===== config.mk =====
export PLATFORM = ihp-sg13g2
export DESIGN_NAME = id_ex_skid_stage
export DESIGN_NICKNAME = d
export VERILOG_FILES = /design/src/rtl/id_ex_skid_stage.sv
export SDC_FILE = /design/constraint.sdc
export NUM_CORES = 1
export LEC_CHECK = 0
export BUFFER_PORTS_ARGS = -buffer_cell sg13g2_buf_2
export CAP_MARGIN = 20
export CORE_MARGIN = 22
export CORE_UTILIZATION = 28
export CTS_CLUSTER_SIZE = 5
export DETAILED_ROUTE_END_ITERATION = 12
export PLACE_DENSITY = 0.59
export SLEW_MARGIN = 20
export SYNTH_ARGS = -nofsm -noshare
export SYNTH_HDL_FRONTEND = slang
export SYNTH_SLANG_ARGS = --single-unit
export TNS_END_PERCENT = 100

===== constraint.sdc =====
create_clock -name clk_IDEX -period 1.5 [get_ports clk_IDEX]
set_input_delay 0.45 -clock clk_IDEX [delete_from_list [all_inputs] [get_ports clk_IDEX]]
set_output_delay 0.45 -clock clk_IDEX [all_outputs]
set_load 0.02 [all_outputs]

===== src/rtl/id_ex_skid_stage.sv =====
`default_nettype none
// ============================================================================
//  Module      : id_ex_skid_stage
//  Description : ID/EX pipeline register with a valid/ready handshake and a
//                2-entry skid buffer (main register + one skid entry).
//                Splits the EX control field into RegDst / ALUOp / ALUSrc,
//                supports flush (NOP bubble insertion) and counts stall
//                cycles with a saturating counter.
//  Ports       : clk_IDEX / rst_IDEX        clock, sync active-high reset
//                in_valid / in_ready        upstream handshake (decode)
//                out_valid / out_ready      downstream handshake (EX)
//                flush                      drop all held and incoming payloads
//                *_IN                       payload from decode
//                nextInst..WB, RegDst,      registered payload to EX
//                ALUOp, ALUSrc
//                stall_cnt                  saturating back-pressure counter
//  Revision    : 1.0  initial release
// ============================================================================
module id_ex_skid_stage #(
    parameter int DATA_W  = 32,
    parameter int PC_W    = 8,
    parameter int REG_W   = 5,
    parameter int M_W     = 3,
    parameter int WB_W    = 2,
    parameter int ALUOP_W = 2,
    parameter int CNT_W   = 16,
    parameter int EX_W    = ALUOP_W + 2
) (
    input  logic               clk_IDEX,
    input  logic               rst_IDEX,
    input  logic               in_valid,
    output logic               in_ready,
    input  logic               flush,
    input  logic [PC_W-1:0]    nextInst_IN,
    input  logic [DATA_W-1:0]  regData1_IN,
    input  logic [DATA_W-1:0]  regData2_IN,
    input  logic [DATA_W-1:0]  rdshfunct_IN,
    input  logic [REG_W-1:0]   rd_IN,
    input  logic [REG_W-1:0]   rt_IN,
    input  logic [M_W-1:0]     M_IN,
    input  logic [EX_W-1:0]    EX_IN,
    input  logic [WB_W-1:0]    WB_IN,
    output logic               out_valid,
    input  logic               out_ready,
    output logic [PC_W-1:0]    nextInst,
    output logic [DATA_W-1:0]  regData1,
    output logic [DATA_W-1:0]  regData2,
    output logic [DATA_W-1:0]  rdshfunct,
    output logic [REG_W-1:0]   rd,
    output logic [REG_W-1:0]   rt,
    output logic [M_W-1:0]     M,
    output logic [WB_W-1:0]    WB,
    output logic               RegDst,
    output logic [ALUOP_W-1:0] ALUOp,
    output logic               ALUSrc,
    output logic [CNT_W-1:0]   stall_cnt
);

    // Payload packing: control fields occupy the low bits so a flush can
    // zero them with a single slice while the data fields keep their values.
    localparam int WB_LO  = 0;
    localparam int EX_LO  = WB_LO + WB_W;
    localparam int M_LO   = EX_LO + EX_W;
    localparam int CTL_W  = M_LO + M_W;
    localparam int RT_LO  = CTL_W;
    localparam int RD_LO  = RT_LO + REG_W;
    localparam int IMM_LO = RD_LO + REG_W;
    localparam int R2_LO  = IMM_LO + DATA_W;
    localparam int R1_LO  = R2_LO + DATA_W;
    localparam int PC_LO  = R1_LO + DATA_W;
    localparam int PAY_W  = PC_LO + PC_W;

    localparam logic [CNT_W-1:0] CNT_MAX = {CNT_W{1'b1}};

    typedef enum logic [1:0] {
        EMPTY = 2'd0,
        ONE   = 2'd1,
        TWO   = 2'd2
    } state_t;

    state_t             state;
    logic [PAY_W-1:0]   main_pay;
    logic [PAY_W-1:0]   skid_pay;
    logic [PAY_W-1:0]   in_pay;
    logic               accept;
    logic               drain;
    logic               load_main;
    logic               load_skid;

    assign in_pay = {nextInst_IN, regData1_IN, regData2_IN, rdshfunct_IN,
                     rd_IN, rt_IN, M_IN, EX_IN, WB_IN};

    // Skid entry is only occupied in TWO; readiness drops during reset.
    assign in_ready  = (state != TWO) && !rst_IDEX;
    assign out_valid = (state != EMPTY);
    assign accept    = in_valid && in_ready;
    assign drain     = out_valid && out_ready;

    // Main register loads whenever its current content leaves (or it is
    // empty) and something is available; in TWO the source is the skid.
    assign load_main = ((state == EMPTY) && accept) ||
                       ((state == ONE)   && accept && drain) ||
                       ((state == TWO)   && drain);
    assign load_skid = (state == ONE) && accept && !drain;

    always_ff @(posedge clk_IDEX) begin
        if (rst_IDEX) begin
            state     <= EMPTY;
            main_pay  <= '0;
            skid_pay  <= '0;
            stall_cnt <= '0;
        end else begin
            if (out_valid && !out_ready && (stall_cnt != CNT_MAX))
                stall_cnt <= stall_cnt + CNT_W'(1);

            if (flush) begin
                state                <= EMPTY;
                skid_pay             <= '0;
                main_pay[CTL_W-1:0]  <= '0;
            end else begin
                case (state)
                    EMPTY:   if (accept) state <= ONE;
                    ONE: begin
                        if (accept && !drain)      state <= TWO;
                        else if (!accept && drain) state <= EMPTY;
                    end
                    TWO:     if (drain) state <= ONE;
                    default: state <= EMPTY;
                endcase

                if (load_main)
                    main_pay <= (state == TWO) ? skid_pay : in_pay;
                if (load_skid)
                    skid_pay <= in_pay;
            end
        end
    end

    assign nextInst  = main_pay[PC_LO  +: PC_W];
    assign regData1  = main_pay[R1_LO  +: DATA_W];
    assign regData2  = main_pay[R2_LO  +: DATA_W];
    assign rdshfunct = main_pay[IMM_LO +: DATA_W];
    assign rd        = main_pay[RD_LO  +: REG_W];
    assign rt        = main_pay[RT_LO  +: REG_W];
    assign M         = main_pay[M_LO   +: M_W];
    assign WB        = main_pay[WB_LO  +: WB_W];
    assign RegDst    = main_pay[EX_LO + EX_W - 1];
    assign ALUOp     = main_pay[EX_LO + 1 +: ALUOP_W];
    assign ALUSrc    = main_pay[EX_LO];

endmodule
`default_nettype wire


==> impl_metrics.py, run 1 <==
metrics = {
    "status": {
        "outcome": "finished, final reports clean",
    },
    "grt": {
        "grt-ovfl-total": 0,
        "grt.total_usage": 0.0652,
        "grt_max_degree": 9,
        "antenna_found_initial": 0,
        "grt_pass1_vias": 12400,
        "grt_pass1_wl_mm": 87.4,
    },
    "worst_setup_path": {
        "crit_path_end": "out_valid",
        "critPathLaunchType": "flip-flop",
        "reg2regPathDepth": 8,
        "r2r_setup_slack_ps": 210,
        "crit_required_ps": 1050,
        "crit_path_end_kind": "output port",
        "path_class": "reg -> out",
        "rr_startpoint": "state[1]$_SDFFE_PP0P_",
        "cp.arrival_ps": 930,
        "critPathMaxFanout": 7,
        "critPathLaunch": "state[0]$_SDFFE_PP0P_",
        "r2r_end": "skid_pay[112]$_SDFFE_PP0P_",
    },
    "logic_synthesis": {
        "syn_area_per_cell_um2": 16.4,
        "synth_comb_area_leader": "simple AND/OR/NAND/NOR gates",
        "synth_ff_type": "dfrbpq_1",
        "synth_top_area_cell": "dfrbpq_1",
        "ys_ff_latch": 264,
        "netlist_area_um2": 24300,
        "synthCells": 1480,
        "muxShareOfSynthArea": 0.0889,
        "synth_xor_area_frac": 0,
        "synthTopCellsByCount": "nand2_1 (481), dfrbpq_1 (264), a21oi_1 (252)",
        "yosys.area_share.simple": 0.227,
        "synth.most_common_cell": "nand2_1",
        "ys_types": 31,
        "synth-compound-area-share": 0.100,
        "synthTopCellsByArea": "dfrbpq_1 (53%), nand2_1 (14%), a21oi_1 (9.4%)",
        "yosysSeqAreaShare": 0.532,
        "yosys_warnings": 1,
        "synth_top_area_share": 0.532,
    },
    "clocking": {
        "cts.sinks": 264,
        "clock_path_buffers": 3,
        "clk_pin_slew_ps": 20,
        "hold_buffers": 0,
        "clockRootBuffer": "buf_16",
        "clock_latency_ps": 290,
        "h-tree-depth": 3,
        "cts_tree": "done",
        "numCtsBuffers": 62,
        "cts_setup_buffers": 0,
    },
    "placed_design": {
        "portBuffers": 268,
        "place_worst_setup_slack_ps": -21.3,
        "gp_congestion": 0.561,
        "place_area_um2": 29800,
        "dp_hpwl_mm": 46.4,
        "dp.cells": 2098,
    },
    "finish": {
        "n_fill_cell": 5460,
        "final_cell_area_um2": 32700,
        "diodes": 0,
        "drive_gt1_frac": 0.197,
        "fin_util": 0.382,
        "areaGrowthSynthToFinish_pct": 34.7,
        "final_cells": 2164,
        "nNetsFinal": 2290,
    },
    "route": {
        "drt_pass1_iterations": 4,
        "wl_mm": 57.3,
        "wl_per_cell_um": 26.5,
        "remaining_drc_errors": 0,
        "drt_iter0_drc": 423,
        "ant_nets": 0,
        "via_per_inst": 5.24,
        "vias": 11300,
    },
    "sta": {
        "period_share": 0.922,
        "setup_viol": 0,
        "fin_skew_ps": 8.32,
        "max_freq_mhz": 723,
        "rsz0062_at_grt": "no",
        "hold_ws_ps": 292,
        "finalMaxSlewViolations": 0,
        "fin_crit_ps": 1380,
        "worst_slack_ps": 117,
        "drv_fanout": 0,
        "tightest_slew_ps": 302,
        "relSlewSlack": 0.879,
        "finalHoldViolCount": 0,
        "final.setup.tns_ps": 0,
    },
    "floorplanning": {
        "fp.dieW_um": 339,
        "die_y_um": 339,
        "rows": 77,
        "dieArea_um2": 115000,
        "start_util": 0.284,
        "tap_cells": 0,
        "io_pins": 269,
        "coreArea_um2": 85600,
    },
    "power_and_ir_drop": {
        "p_per_area_nw_per_um2": 599,
        "power.total_mw": 19.6,
        "ir_drop_mv": 12.2,
        "p_leak_nw": 3490,
    },
    "min_path": {
        "hp-class": "reg -> reg",
    },
    "job": {
        "maxCapViolations": 0,
    },
}
-- sequential cells by signal, summed over array words and instances (netlist names) --
signal	cells
skid_pay	123
stall_cnt	16
main_pay	123
state	2
-- area by class of cell --
| cell class | count | area (um2) | share of cell area |
|---|---|---|---|
| clock buffers | 65 | 2950 | 0.0901 |
| clock inverters | 1 | 5.44 | 0.000166 |
| inverters | 10 | 54.4 | 0.00166 |
| multi-input cells | 1080 | 10100 | 0.309 |
| flip-flops and latches | 264 | 12900 | 0.395 |
| tie cells | 264 | 1920 | 0.0585 |
| repair buffers | 480 | 4760 | 0.145 |
-- cell families after synthesis --
logic type,Yosys count
compound gates,263
buf+inv,135
simple gates,698
other cells,1
mux,119
flops,264
-- worst max-delay path, cell delays in order, from the launching register on --
cell and delay [ps]:
dfrbpq_1 230, nor2_2 170, inv_1 120, buf_2 140
-- power by group --
part | total (mW) | internal (mW) | switching [mW]
Combinational | 0.982 | 0.438 | 0.544
Clock | 8.88 | 6.28 | 2.60
Sequential | 9.76 | 9.72 | 0.0458
-- worst min path at each step --
stage,endpoint,depth (start not counted),start
after floorplan,skid_pay[100]$_SDFFE_PP0P_,2,skid_pay[100]$_SDFFE_PP0P_
after global placement,skid_pay[81]$_SDFFE_PP0P_,2,skid_pay[81]$_SDFFE_PP0P_
after detailed placement,skid_pay[61]$_SDFFE_PP0P_,2,skid_pay[61]$_SDFFE_PP0P_
after CTS,skid_pay[46]$_SDFFE_PP0P_,3,rdshfunct_IN[27]
after global routing,skid_pay[54]$_SDFFE_PP0P_,3,regData2_IN[3]
final,skid_pay[32]$_SDFFE_PP0P_,2,skid_pay[32]$_SDFFE_PP0P_
-- timing repair --
item / 4_1_cts / 5_1_grt
endpoints found under the setup margin: 0 / 1
hold endpoints to repair: 0 / 0
resized for setup: 0 / 1
-- cell usage in the layout (no fill, tap or decap), types with 10 or more instances in the layout --
| cell type | Yosys | layout |
|---|---|---|
| nand2_1 | 481 | 481 |
| buf_2 | 28 | 298 |
| dfrbpq_1 | 264 | 264 |
| tiehi | 1 | 264 |
| a21oi_1 | 252 | 252 |
| buf_1 | 78 | 126 |
| nor2b_1 | 119 | 119 |
| mux2_1 | 119 | 119 |
| buf_16 | 0 | 66 |
| nor3_1 | 36 | 36 |
| buf_8 | 10 | 33 |
| buf_4 | 9 | 22 |
| nor2_1 | 16 | 15 |
| inv_1 | 10 | 11 |
| nand3_1 | 10 | 10 |
-- layer usage --
layer	track usage	vias up	wire, um
Metal1	-	6197	-
Metal2	0.149	5064	29100
Metal3	0.115	80	27800
Metal4	0	0	445
Metal5	0	-	0
Note: power is estimated with default switching activity, not from simulation.
==> inputs of run 2 (changes only) <==
Settings changed: PLACE_DENSITY 0.59 to 0.57.
Clock period 1.5 ns to 1.35 ns, I/O delays scaled along.
==> impl_metrics.py, run 2 (synthesized netlist as in run 1, its figures left out) <==
metrics = {
    "finish": {
        "final_common_cell": "nand2_1",
        "top_regs": "main_pay x123, skid_pay x123, stall_cnt x16",
        "nNetsFinal": 2335,
        "diodes": 0,
        "drive_gt1_frac": 0.215,
        "multi_input_area_um2": 10100,
        "ff_latch_area_um2": 12900,
        "areaGrowthSynthToFinish_pct": 38.8,
        "n_fill_cell": 5403,
        "mostFrequentLayoutCells": "nand2_1 (481), buf_2 (309), tiehi (264)",
    },
    "route": {
        "drt_iter0_drc": 405,
        "remaining_drc_errors": 0,
        "wl_mm": 59.9,
        "vias": 11500,
        "ant_nets": 0,
        "via_per_inst": 5.21,
        "wl_per_cell_um": 27.1,
        "drt_pass1_iterations": 4,
    },
    "worst_setup_path": {
        "critPathMaxFanout": 7,
        "r2r_setup_slack_ps": 100,
        "cp.arrival_ps": 870,
        "path_class": "in -> out",
        "rr_startpoint": "state[1]$_SDFFE_PP0P_",
        "r2r_end": "skid_pay[112]$_SDFFE_PP0P_",
        "reg2regPathDepth": 9,
        "crit_path_end_kind": "output port",
        "critPathLaunchType": "input port",
        "crit_required_ps": 950,
    },
    "floorplanning": {
        "tap_cells": 0,
        "dieArea_um2": 115000,
        "coreArea_um2": 85600,
        "die_y_um": 339,
        "fp.dieW_um": 339,
        "io_pins": 269,
        "rows": 77,
        "start_util": 0.284,
    },
    "sta": {
        "finalHoldViolCount": 0,
        "drv_fanout": 0,
        "fin_skew_ps": 6.57,
        "fin_crit_ps": 1270,
        "max_freq_mhz": 786,
        "worst_slack_ps": 78.2,
        "relSlewSlack": 0.881,
        "rsz0062_at_grt": "yes",
        "setup_viol": 0,
        "finalMaxSlewViolations": 0,
        "tightest_slew_ps": 299,
        "period_share": 0.942,
    },
    "placed_design": {
        "gp_congestion": 0.540,
        "portBuffers": 268,
        "place_worst_setup_slack_ps": -303,
        "dp_hpwl_mm": 48.0,
    },
    "clocking": {
        "cts_tree": "done",
        "clock_latency_ps": 280,
        "numCtsBuffers": 62,
        "cts.sinks": 264,
        "clockRootBuffer": "buf_16",
        "hold_buffers": 0,
        "h-tree-depth": 3,
        "clk_pin_slew_ps": 20,
        "clock_path_buffers": 3,
    },
    "power_and_ir_drop": {
        "ir_drop_mv": 49.3,
        "p_per_area_nw_per_um2": 649,
        "p_leak_nw": 3450,
        "power.total_mw": 21.9,
    },
    "grt": {
        "grt.total_usage": 0.0683,
        "grt_pass1_vias": 12500,
        "grt_max_degree": 9,
        "grt_pass1_wl_mm": 91.3,
        "antenna_found_initial": 0,
        "grt-ovfl-total": 0,
    },
    "status": {
        "outcome": "finished, final reports clean",
    },
    "min_path": {
        "min_path_cells": 2,
        "hold_end": "skid_pay[113]$_SDFFE_PP0P_",
        "hp-start": "skid_pay[113]$_SDFFE_PP0P_",
        "hp-class": "reg -> reg",
    },
    "job": {
        "maxCapViolations": 0,
    },
}
## run 2: cell count changes in the layout (fill, tap and decap cells not counted), moves of 2 or more
cell / before / now
buf_16: 66 / 73
dfrbpq_1: 264 / 262
buf_8: 33 / 50
buf_4: 22 / 31
dfrbpq_2: 0 / 2
buf_2: 298 / 309
## run 2: layer usage
layer / wire length (um) / global-route usage
Metal5: 0 / 0
Metal4: 460 / 0.0000367
Metal3: 25400 / 0.106
Metal2: 34000 / 0.174
## run 2: how the worst max path moves through the flow
stage / to / start / cells after the start / slack [ps]
3_5_place_dp: main_pay[27]$_SDFFE_PP0P_ / out_ready / 8 / -300
4_1_cts: in_ready / state[1]$_SDFFE_PP0P_ / 4 / -20
2_1_floorplan: main_pay[58]$_SDFFE_PP0P_ / out_ready / 9 / -30
3_3_place_gp: skid_pay[37]$_SDFFE_PP0P_ / out_ready / 7 / -170
5_1_grt: in_ready / state[1]$_SDFFE_PP0P_ / 4 / -50
6_report: in_ready / rst_IDEX / 5 / 80
## run 2: power by group
| group | internal (mW) | switching (mW) |
|---|---|---|
| Clock | 6.97 | 2.88 |
| Sequential | 10.8 | 0.0544 |
| Combinational | 0.545 | 0.620 |
## run 2: critical path: stages
cell	delay, ps
buf_2	60
buf_2	110
buf_16	100
nor2_2	90
buf_8	100
## run 2: layout make-up
| cell class | instances | share of cell area |
|---|---|---|
| flip-flops and latches | 264 | 0.384 |
| multi-input cells | 1080 | 0.301 |
| repair buffers | 525 | 0.170 |
| clock buffers | 65 | 0.0874 |
| tie cells | 264 | 0.0568 |
| inverters | 10 | 0.00178 |
| clock inverters | 1 | 0.000161 |
## run 2: repair_timing
action	4_1_cts	5_1_grt
endpoints found under the setup margin	44	82
gates resized for setup	7	18
setup buffers	5	5
pin swaps	2	4
## run 2: through the flow
stage          cells  setup TNS, ps  cell area [um2]  hold slack (ps)   util
6_report        2209              0            33700              290  0.394
5_1_grt         2209           -223            33700              233  0.394
4_1_cts         2204          -22.9            33600              233  0.392
3_5_place_dp    2133         -31090            30600              285  0.357
3_3_place_gp    2128         -23330            30500              281  0.356
2_1_floorplan   1743          -1520            26300              278      -
==> inputs of run 3 (changes only) <==
Settings changed: CORE_UTILIZATION 28 to 56, PLACE_DENSITY 0.57 to 0.93.
==> impl_metrics.py, run 3 (synthesized netlist as in run 1, its figures left out) <==
metrics = {
    "worst_setup_path": {
        "critPathLaunchType": "flip-flop",
        "cp.arrival_ps": 1490,
        "max_stage_delay_ps": 190,
        "reg2regPathDepth": 8,
        "cp_slowest_cell": "dfrbpq_2",
        "path_buf_inv": 4,
        "critPathMaxFanout": 8,
        "path_class": "reg -> reg",
        "r2r_setup_slack_ps": 70,
        "cp_top_family": "buffers and inverters",
        "rr_startpoint": "state[1]$_SDFFE_PP0P_",
        "crit_chain": "nor2b_2 -> buf_8 -> buf_1 -> buf_8 -> buf_1 -> nand2_1 -> a21oi_1 -> mux2_1",
        "r2r_end": "main_pay[115]$_SDFFE_PP0P_",
        "crit_path_end_kind": "flip-flop",
        "crit_required_ps": 1560,
    },
    "floorplanning": {
        "io_pins": 269,
        "rows": 54,
        "start_util": 0.573,
        "tap_cells": 0,
        "fp.dieW_um": 252,
        "die_y_um": 252,
        "coreArea_um2": 42400,
        "dieArea_um2": 63600,
    },
    "clocking": {
        "clock_latency_ps": 330,
        "cts.sinks": 264,
        "cts_tree": "done",
        "h-tree-depth": 3,
        "numCtsBuffers": 62,
        "clk_pin_slew_ps": 20,
        "clock_path_buffers": 3,
        "hold_buffers": 0,
        "clockRootBuffer": "buf_8",
    },
    "min_path": {
        "min_path_cells": 3,
        "hp-class": "in -> reg",
        "hold_end": "skid_pay[1]$_SDFFE_PP0P_",
        "hp-start": "WB_IN[1]",
    },
    "finish": {
        "n_fill_cell": 1556,
        "top_regs": "main_pay x123, skid_pay x123, stall_cnt x16",
        "drive_gt1_frac": 0.215,
        "final_common_cell": "nand2_1",
        "diodes": 0,
        "areaGrowthSynthToFinish_pct": 36.5,
        "mostFrequentLayoutCells": "nand2_1 (481), buf_2 (303), tiehi (264)",
        "nNetsFinal": 2318,
    },
    "route": {
        "via_per_inst": 5.90,
        "wl_per_cell_um": 28.6,
        "wl_mm": 62.8,
        "drt_pass1_iterations": 5,
        "ant_nets": 0,
        "remaining_drc_errors": 0,
        "drt_iter0_drc": 921,
        "vias": 12900,
    },
    "grt": {
        "grt_pass1_wl_mm": 93.5,
        "grt_pass1_vias": 12500,
        "grt-ovfl-total": 0,
        "grt.total_usage": 0.125,
        "grt_max_degree": 9,
        "antenna_found_initial": 0,
    },
    "sta": {
        "finalHoldViolCount": 0,
        "max_freq_mhz": 778,
        "fin_skew_ps": 7.51,
        "rsz0062_at_grt": "yes",
        "relSlewSlack": 0.874,
        "drv_fanout": 0,
        "fin_crit_ps": 1280,
        "finalMaxSlewViolations": 0,
        "worst_slack_ps": 65.2,
        "tightest_slew_ps": 316,
        "setup_viol": 0,
        "period_share": 0.952,
    },
    "power_and_ir_drop": {
        "ir_drop_mv": 8.00,
        "p_leak_nw": 873,
        "p_per_area_nw_per_um2": 641,
        "power.total_mw": 21.3,
    },
    "job": {
        "maxCapViolations": 0,
    },
    "placed_design": {
        "gp_congestion": 0.568,
        "dp_hpwl_mm": 45.9,
        "portBuffers": 268,
        "place_worst_setup_slack_ps": -303,
    },
    "status": {
        "outcome": "finished, final reports clean",
    },
}
[run 3: where the power goes]
part,internal [mW],switching (mW)
Clock,6.46,2.77
Sequential,10.8,0.0572
Combinational,0.526,0.658
[run 3: per-stage QoR]
stage	hold slack [ps]	utilization	cell area (um2)	TNS, ps	std cells
detailed placement	285	0.713	30300	-29500	2121
global route	218	0.781	33100	-46.8	2192
global placement	280	0.713	30200	-14820	2119
floorplan	278	-	26300	-1520	1743
finish	250	0.781	33100	0	2192
CTS	225	0.779	33100	0	2190
[run 3: worst register-to-register path: cells and delay by family, from the launching register on]
kind | cells | stage delay (ps)
mux | 1 | 140
buf+inv | 4 | 540
flops | 1 | 190
compound gates | 1 | 110
simple gates | 2 | 190
[run 3: how the worst max path moves through the flow]
| stage | startpoint | end | slack, ps | depth (start not counted) |
|---|---|---|---|---|
| after floorplan | out_ready | main_pay[58]$_SDFFE_PP0P_ | -30 | 9 |
| after global placement | out_ready | skid_pay[71]$_SDFFE_PP0P_ | -130 | 8 |
| after detailed placement | rst_IDEX | main_pay[13]$_SDFFE_PP0P_ | -300 | 8 |
| after CTS | state[1]$_SDFFE_PP0P_ | out_valid | 10 | 4 |
| after global routing | state[1]$_SDFFE_PP0P_ | main_pay[115]$_SDFFE_PP0P_ | -20 | 8 |
| final | state[1]$_SDFFE_PP0P_ | main_pay[115]$_SDFFE_PP0P_ | 70 | 8 |
[run 3: area by class of cell]
cell class / count / area [um2] / share of cell area
multi-input cells: 1080 / 10100 / 0.306
flip-flops and latches: 264 / 12900 / 0.390
clock inverters: 1 / 5.44 / 0.000164
tie cells: 264 / 1920 / 0.0578
repair buffers: 508 / 5350 / 0.161
inverters: 10 / 56.2 / 0.00170
clock buffers: 65 / 2750 / 0.0830
[run 3: per-layer routing]
metal | GRT usage | routed length, um
Metal5 | 0 | 14
Metal4 | 0.00543 | 4120
Metal3 | 0.168 | 24000
Metal2 | 0.347 | 34700
[run 3: what timing repair did]
item                                    in CTS  in global routing
setup buffers                                3                  2
pin swaps                                    1                  1
endpoints found under the setup margin       5                 54
resized for setup                            4                 14
